<file path="src/rtl/scene_line_clear.sv">
`timescale 1ns/1ps
// scene_line_clear: bit-mapped playfield that takes 4x4 shape commits, scans
// bottom-up for full rows, collapses them one at a time, and keeps a
// saturating lifetime count of cleared rows. The renderer reads rows
// combinationally.
module scene_line_clear #(
  parameter int width_p   = 16,
  parameter int height_p  = 32,
  parameter int total_w_p = 16
) (
  input  logic                          clk_i,
  input  logic                          reset_n_i,
  input  logic                          clear_v_i,
  input  logic                          commit_v_i,
  input  logic [15:0]                   commit_shape_i,
  input  logic [$clog2(width_p):0]      commit_x_i,
  input  logic [$clog2(height_p):0]     commit_y_i,
  output logic                          commit_ready_o,
  output logic                          commit_overlap_o,
  input  logic                          check_v_i,
  output logic                          check_ready_o,
  output logic                          done_v_o,
  output logic [$clog2(height_p+1)-1:0] cleared_cnt_o,
  output logic [total_w_p-1:0]          total_lines_o,
  output logic                          busy_o,
  input  logic [$clog2(height_p)-1:0]   rd_row_i,
  output logic [width_p-1:0]            rd_data_o
);

  localparam int RW = $clog2(height_p);
  localparam int CW = $clog2(width_p);
  localparam int NW = $clog2(height_p + 1);
  // Sum width wide enough that neither operand can wrap before saturation.
  localparam int SW = ((total_w_p > NW) ? total_w_p : NW) + 1;

  typedef enum logic [1:0] {IDLE, SCAN, SHIFT, DONE} state_e;

  state_e                 state_q, state_d;
  logic [width_p-1:0]     scene_q [height_p];
  logic [width_p-1:0]     scene_d [height_p];
  logic [RW-1:0]          row_q, row_d;
  logic [NW-1:0]          cnt_q, cnt_d;
  logic [NW-1:0]          cleared_q, cleared_d;
  logic [total_w_p-1:0]   total_q, total_d;
  logic                   overlap_q, overlap_d;
  logic [SW-1:0]          sat_sum;

  assign sat_sum = SW'(total_q) + SW'(cnt_q);

  // Handshake and status outputs decoded straight from the state register.
  assign commit_ready_o   = (state_q == IDLE) & ~clear_v_i;
  assign check_ready_o    = (state_q == IDLE) & ~clear_v_i & ~commit_v_i;
  assign done_v_o         = (state_q == DONE);
  assign busy_o           = (state_q != IDLE);
  assign commit_overlap_o = overlap_q;
  assign cleared_cnt_o    = cleared_q;
  assign total_lines_o    = total_q;

  // Renderer port: live scene row, zero for rows past the bottom.
  always_comb begin
    rd_data_o = '0;
    if (int'(rd_row_i) < height_p) rd_data_o = scene_q[rd_row_i];
  end

  // Next-state logic: request arbitration in IDLE, bottom-up scan, one-row collapse.
  always_comb begin
    int ty;
    int tx;
    state_d   = state_q;
    scene_d   = scene_q;
    row_d     = row_q;
    cnt_d     = cnt_q;
    cleared_d = cleared_q;
    total_d   = total_q;
    overlap_d = 1'b0;
    ty        = 0;
    tx        = 0;
    case (state_q)
      IDLE: begin
        if (clear_v_i) begin
          for (int k = 0; k < height_p; k++) scene_d[RW'(k)] = '0;
          total_d = '0;
        end else if (commit_v_i) begin
          // Shape bit i*4+j lands at (y+i, x+j); off-scene cells are dropped.
          for (int i = 0; i < 4; i++) begin
            for (int j = 0; j < 4; j++) begin
              ty = int'($signed(commit_y_i)) + i;
              tx = int'($signed(commit_x_i)) + j;
              if (commit_shape_i[4'(i * 4 + j)] && ty >= 0 && ty < height_p &&
                  tx >= 0 && tx < width_p) begin
                if (scene_q[RW'(ty)][CW'(tx)]) overlap_d = 1'b1;
                scene_d[RW'(ty)][CW'(tx)] = 1'b1;
              end
            end
          end
        end else if (check_v_i) begin
          state_d = SCAN;
          row_d   = RW'(height_p - 1);
          cnt_d   = '0;
        end
      end
      SCAN: begin
        if (&scene_q[row_q]) begin
          state_d = SHIFT;
        end else if (row_q != '0) begin
          row_d = row_q - 1'b1;
        end else begin
          state_d = DONE;
        end
      end
      SHIFT: begin
        // Everything above the full row drops by one; the same row is rescanned.
        for (int k = 1; k < height_p; k++) begin
          if (k <= int'(row_q)) scene_d[RW'(k)] = scene_q[RW'(k - 1)];
        end
        scene_d[0] = '0;
        cnt_d      = cnt_q + NW'(1);
        state_d    = SCAN;
      end
      DONE: begin
        cleared_d = cnt_q;
        if (sat_sum > SW'({total_w_p{1'b1}})) total_d = '1;
        else                                   total_d = sat_sum[total_w_p-1:0];
        state_d = IDLE;
      end
      default: state_d = IDLE;
    endcase
  end

  // State register; reset abandons any check in flight and wipes everything.
  always_ff @(posedge clk_i or negedge reset_n_i) begin
    if (!reset_n_i) begin
      state_q   <= IDLE;
      scene_q   <= '{default: '0};
      row_q     <= RW'(height_p - 1);
      cnt_q     <= '0;
      cleared_q <= '0;
      total_q   <= '0;
      overlap_q <= 1'b0;
    end else begin
      state_q   <= state_d;
      scene_q   <= scene_d;
      row_q     <= row_d;
      cnt_q     <= cnt_d;
      cleared_q <= cleared_d;
      total_q   <= total_d;
      overlap_q <= overlap_d;
    end
  end

endmodule

</file>
<file path="config.mk">
export PLATFORM = ihp-sg13g2
export DESIGN_NAME = scene_line_clear
export DESIGN_NICKNAME = d
export VERILOG_FILES = /design/src/rtl/scene_line_clear.sv
export SDC_FILE = /design/constraint.sdc
export NUM_CORES = 2
export LEC_CHECK = 0
export BUFFER_PORTS_ARGS = -buffer_cell sg13g2_buf_2
export CORE_UTILIZATION = 40
export DETAILED_ROUTE_END_ITERATION = 6
export MAX_ROUTING_LAYER = Metal4
export PLACE_DENSITY = 0.65
export SLEW_MARGIN = 20
export SYNTH_ARGS = -nofsm -noshare
export SYNTH_HDL_FRONTEND = slang
export SYNTH_SLANG_ARGS = --single-unit
</file>
<file path="constraint.sdc">
create_clock -name clk_i -period 4.3 [get_ports clk_i]
set_input_delay 1.29 -clock clk_i [delete_from_list [all_inputs] [get_ports clk_i]]
set_output_delay 1.29 -clock clk_i [all_outputs]
set_load 0.03 [all_outputs]
</file>
== Word level (Yosys, flattened, before mapping) ==
Index checks and enable logic that the tools add are counted.
W data, S select, Z words.

* Bits of input ports: 37
* Output and inout port bits: 43
* Register bits: 548
* Logic and storage cells: 343

* $lt $le $gt $ge: 42
* Bitwise gates (word level): 16
* Reductions and logical operators: 66
* Add/sub/neg operators: 7
* Equal/unequal tests: 26
* Muxes and demuxes: 148

{| class="wikitable"
|+ Operators with widths
! operator !! number
|-
| $mux W512 || 30
|-
| $or A512 B512 Y512 || 8
|-
| $demux W16 S5 || 8
|-
| $mux W16 || 33
|-
| $pmux W256 S2 || 1
|-
| $bmux W16 S5 || 4
|-
| $mux W256 || 1
|-
| $reduce_and A3 Y1 || 16
|-
| $mux W1 || 42
|-
| $ne A2 B2 Y1 const B || 21
|-
| $le A4 B5 Y1 const A || 8
|-
| $logic_and A1 B1 Y1 || 38
|-
| $bmux W1 S4 || 8
|-
| $pmux W16 S2 || 1
|-
| $mux W5 || 5
|-
| $ge A6 B1 Y1 const B || 4
|-
| $lt A4 B6 Y1 const B || 4
|-
| $le A3 B5 Y1 const A || 4
|-
| $lt A6 B6 Y1 const B || 3
|-
| $mux W6 || 3
|-
| $add A16 B6 Y17 || 1
|-
| $gt A17 B16 Y1 const B || 1
|-
| $demux W1 S4 || 4
|-
| $ge A4 B1 Y1 const B || 4
|-
| other kinds (33) || 53
|}

== Longest topological paths before layout ==
* Word-level depth: 46
* Mapped depth: 16
* Depth with buffers taken out: 10

== Least setup slack after synthesis ==
OpenSTA, ideal clock, no wires.

* Path kind: input to output
* Start: input port rd_row_i[0]
* End: output port rd_data_o[10]
* Stages on the path: 5
* Data arrival time: 2497 ps
* Data required time: 3010 ps
* Setup slack: 513 ps
* Cell sequence: buf_1 buf_1 mux4_1 mux4_1 nor2b_1

* Longest elaborated chain between the ends: 4

{| class="wikitable"
|+ Ends and longest elaborated chain
! what !! RTL line !! text
|-
| start, declared || 26 || <nowiki>input logic [$clog2(height_p)-1:0] rd_row_i,</nowiki>
|-
| $not A5 Y6 (not written as such) || 62 || <nowiki>if (int'(rd_row_i) < height_p) rd_data_o = scene_q[rd_row_i];</nowiki>
|-
| $bmux W16 S5 || 62 ||
|-
| $mux W16 (not written as such) (2 in a row) || 62 ||
|-
| end, declared || 27 || <nowiki>output logic [width_p-1:0] rd_data_o</nowiki>
|}

No other way between the ends. The select of a mux whose other input is x is not followed.

== Worst setup path in the final report ==
* Start: input port rd_row_i[0]
* End: output port rd_data_o[6]

Same word-level chain as after synthesis.

==> results.json <==
{
  "drt-pass1-iter-count": 6,
  "num_rows": 88,
  "drtIter0Drc": 3271,
  "post-route-util_pct": 40.8,
  "synth_flop_cell": "dfrbpq_1",
  "fin_skew_ns": 0.0112,
  "regToRegSetupSlack_ns": 1.21,
  "seq_area_frac_synth_pct": 31.6,
  "die_h_um": 372,
  "critPathKind": "input pin to output pin",
  "clock_latency_ns": 0.29,
  "syn_nets": 3215,
  "area_growth_pct": 0.528,
  "setup_tns_ns": 0,
  "synth_cells": 3178,
  "drv_fanout": 0,
  "hold_viol_final": 0,
  "grt_usage_pct": 18.2,
  "yosysTopAreaCell": "dfrbpq_1",
  "grt_first_pass_wirelength_um": 206000,
  "layout-drive-gt1-share_pct": 5.43,
  "antenna_found_initial": 0,
  "clock-root-buffer": "buf_16",
  "coreArea_um2": 112000,
  "cts.sinks": 292,
  "max_freq_mhz": 252,
  "max-slew-margin-rel_pct": 67.2,
  "worst_pin_slew_ns": 0.823,
  "cts_hold_repair.buffers": 0,
  "synth_seq_cells": 292,
  "gp_congestion": 0.812,
  "final_antenna_net_count": 0,
  "cts_buffers": 46,
  "cts_resized": 0,
  "fin_crit_sh_pct": 92.3,
  "io_pins": 80,
  "fp.dieW_um": 372,
  "layout_min_cycle_time_ns": 3.97,
  "tapCellCount": 0,
  "power_density_nw_per_um2": 212,
  "initial_core_util_pct": 40.6,
  "finalSetupViolCount": 0,
  "final_net_count": 3075,
  "cts_tree": "done",
  "yosys-top-cells-area": "dfrbpq_1 (32%), a22oi_1 (9.9%), mux4_1 (8.4%)",
  "cp-end-kind": "output pin",
  "cap_violations": 0,
  "drcViolationCount": 0,
  "netlist_area_um2": 45300,
  "rsz0062_at_grt": "no",
  "wire_per_inst_um": 47.9,
  "cts.clk_slew.worst_paths_ns": 0.02,
  "peakVddDrop_mv": 11.7,
  "overflow": 0,
  "h-tree-depth": 3,
  "critPathRequiredTime_ns": 3.01,
  "vias": 26000,
  "vias_per_cell": 8.55,
  "status": "completed",
  "cts_setup_buffers": 0,
  "ys_types": 38,
  "path_max_fanout": 8,
  "maxSlewViolCount": 0,
  "io_buffers": 71,
  "first_global_vias": 24300,
  "dp_hpwl_um": 114000,
  "yosysWarningCount": 1,
  "hold_path.class": "flip-flop to flip-flop",
  "die_area_um2": 138000,
  "synth.top_cell.area_share_pct": 31.6,
  "clk_path_buf_depth": 3,
  "wl_um": 146000,
  "startpoint_type": "input pin",
  "avgSynthCellArea_um2": 14.3,
  "grt_max_degree": 9,
  "power.leakage_nw": 4340,
  "num_antenna_cells": 0,
  "critPathArrivalTime_ns": 2.68
}
layout make-up:
type | count | area [µm²]
multi-input cells | 2055 | 24600
repair buffers | 434 | 3330
clock inverters | 1 | 10.9
clock buffers | 49 | 2220
flip-flops and latches | 292 | 14300
fillers | 6996 | 66200
inverters | 209 | 1150
worst max-delay path: stages:
cell and delay (ns):
buf_2 0.17, buf_4 0.20, buf_2 0.20, mux4_1 0.32
mux4_1 0.27, nor2b_1 0.10, buf_2 0.11
placed cells by master, fill, tap and decap left out:
| cell type | count |
|---|---|
| nor4_1 | 23 |
| a221oi_1 | 81 |
| buf_1 | 341 |
| inv_1 | 204 |
| a22oi_1 | 415 |
| or3_1 | 4 |
| inv_2 | 5 |
| nor3_2 | 3 |
| or4_1 | 3 |
| dfrbpq_1 | 292 |
| and2_1 | 103 |
| buf_16 | 49 |
| xnor2_1 | 6 |
| and3_2 | 2 |
| mux2_1 | 186 |
| nand4_1 | 84 |
| inv_4 | 1 |
| nor2_1 | 130 |
| buf_2 | 90 |
| buf_4 | 3 |
| nand2_1 | 177 |
| a21oi_1 | 201 |
| nor3_1 | 28 |
| and4_1 | 13 |
| nand2_2 | 4 |
| a21oi_2 | 4 |
| and3_1 | 11 |
| nand2b_1 | 23 |
| nor2_2 | 2 |
| nor2b_1 | 62 |
| or2_1 | 16 |
| nand3_1 | 53 |
| xor2_1 | 4 |
| nand3b_1 | 13 |
| nor4_2 | 2 |
| o21ai_1 | 259 |
| mux4_1 | 100 |
| a21o_1 | 43 |
flip-flops by register name, indices dropped and copies added, names as in the netlist:
register / cells
cleared_cnt_o: 6
cnt_q: 6
commit_overlap_o: 1
row_q: 5
scene_q: 256
state_q: 2
total_lines_o: 16
routing by layer:
metal / share of wire, % / GRT usage [%] / routed length [µm] / up-vias
Metal1: - / - / - / 11300
Metal3: 50 / 23.7 / 72400 / 2228
Metal5: 0 / - / 0 / -
Metal2: 39 / 29.1 / 56500 / 12400
Metal4: 12 / 0.593 / 16900 / 0
stage by stage:
stage | std cells | cell area [µm²] | hold slack, ns | worst slack, ns | total power, W
2_1_floorplan | 3178 | 45300 | 0.313 | 0.513 | 0.00616
4_1_cts | 3040 | 45600 | 0.288 | 0.362 | 0.00950
3_3_place_gp | 2990 | 43300 | 0.275 | 0.367 | 0.00698
5_1_grt | 3040 | 45600 | 0.309 | 0.286 | 0.00988
6_report | 3040 | 45600 | 0.286 | 0.331 | 0.00966
3_5_place_dp | 2990 | 43300 | 0.280 | 0.363 | 0.00699
cell families after synthesis:
| kind of cell | Yosys count | synth area share [%] |
|---|---|---|
| xor gates and xnor gates | 10 | 0.320 |
| AOI/OAI and AO/OA | 1003 | 23.1 |
| muxes | 286 | 15.9 |
| DFF | 292 | 31.6 |
| and+or+nand+nor | 756 | 14.9 |
| buffers and inverters | 831 | 14.3 |
synthesized netlist by cell type (16+ instances only):
master and instances:
nor2b_1 62, nand2b_1 23, a22oi_1 415, mux4_1 100, inv_1 204, o21ai_1 259, nor4_1 23, dfrbpq_1 292
and2_1 103, buf_4 42, buf_1 455, nor2_1 130, nor3_1 28, nand4_1 84, buf_8 17, or2_1 16
nand3_1 53, nand2_1 177, a21oi_1 201, a221oi_1 81, mux2_1 186, buf_2 107, a21o_1 43
power breakdown:
| part | switching [W] | internal [W] | total (W) |
|---|---|---|---|
| Clock | 0.000881 | 0.00166 | 0.00254 |
| Combinational | 0.00155 | 0.000814 | 0.00236 |
| Sequential | 0.000584 | 0.00416 | 0.00475 |
final timing paths:
kind,start,to,cells after the start
min in group asynchronous,reset_n_i,scene_q[493]$_DFFE_PN0P_,1
max reg2reg,state_q[1]$_DFFE_PN0P_,scene_q[397]$_DFFE_PN0P_,10
max,rd_row_i[0],rd_data_o[6],7
min reg2reg,cleared_cnt_o[4]$_DFFE_PN0P_,cleared_cnt_o[4]$_DFFE_PN0P_,2
max in group asynchronous,reset_n_i,scene_q[436]$_DFFE_PN0P_,5
min,cleared_cnt_o[4]$_DFFE_PN0P_,cleared_cnt_o[4]$_DFFE_PN0P_,2
No activity file was read; power rests on OpenSTA's default activity.
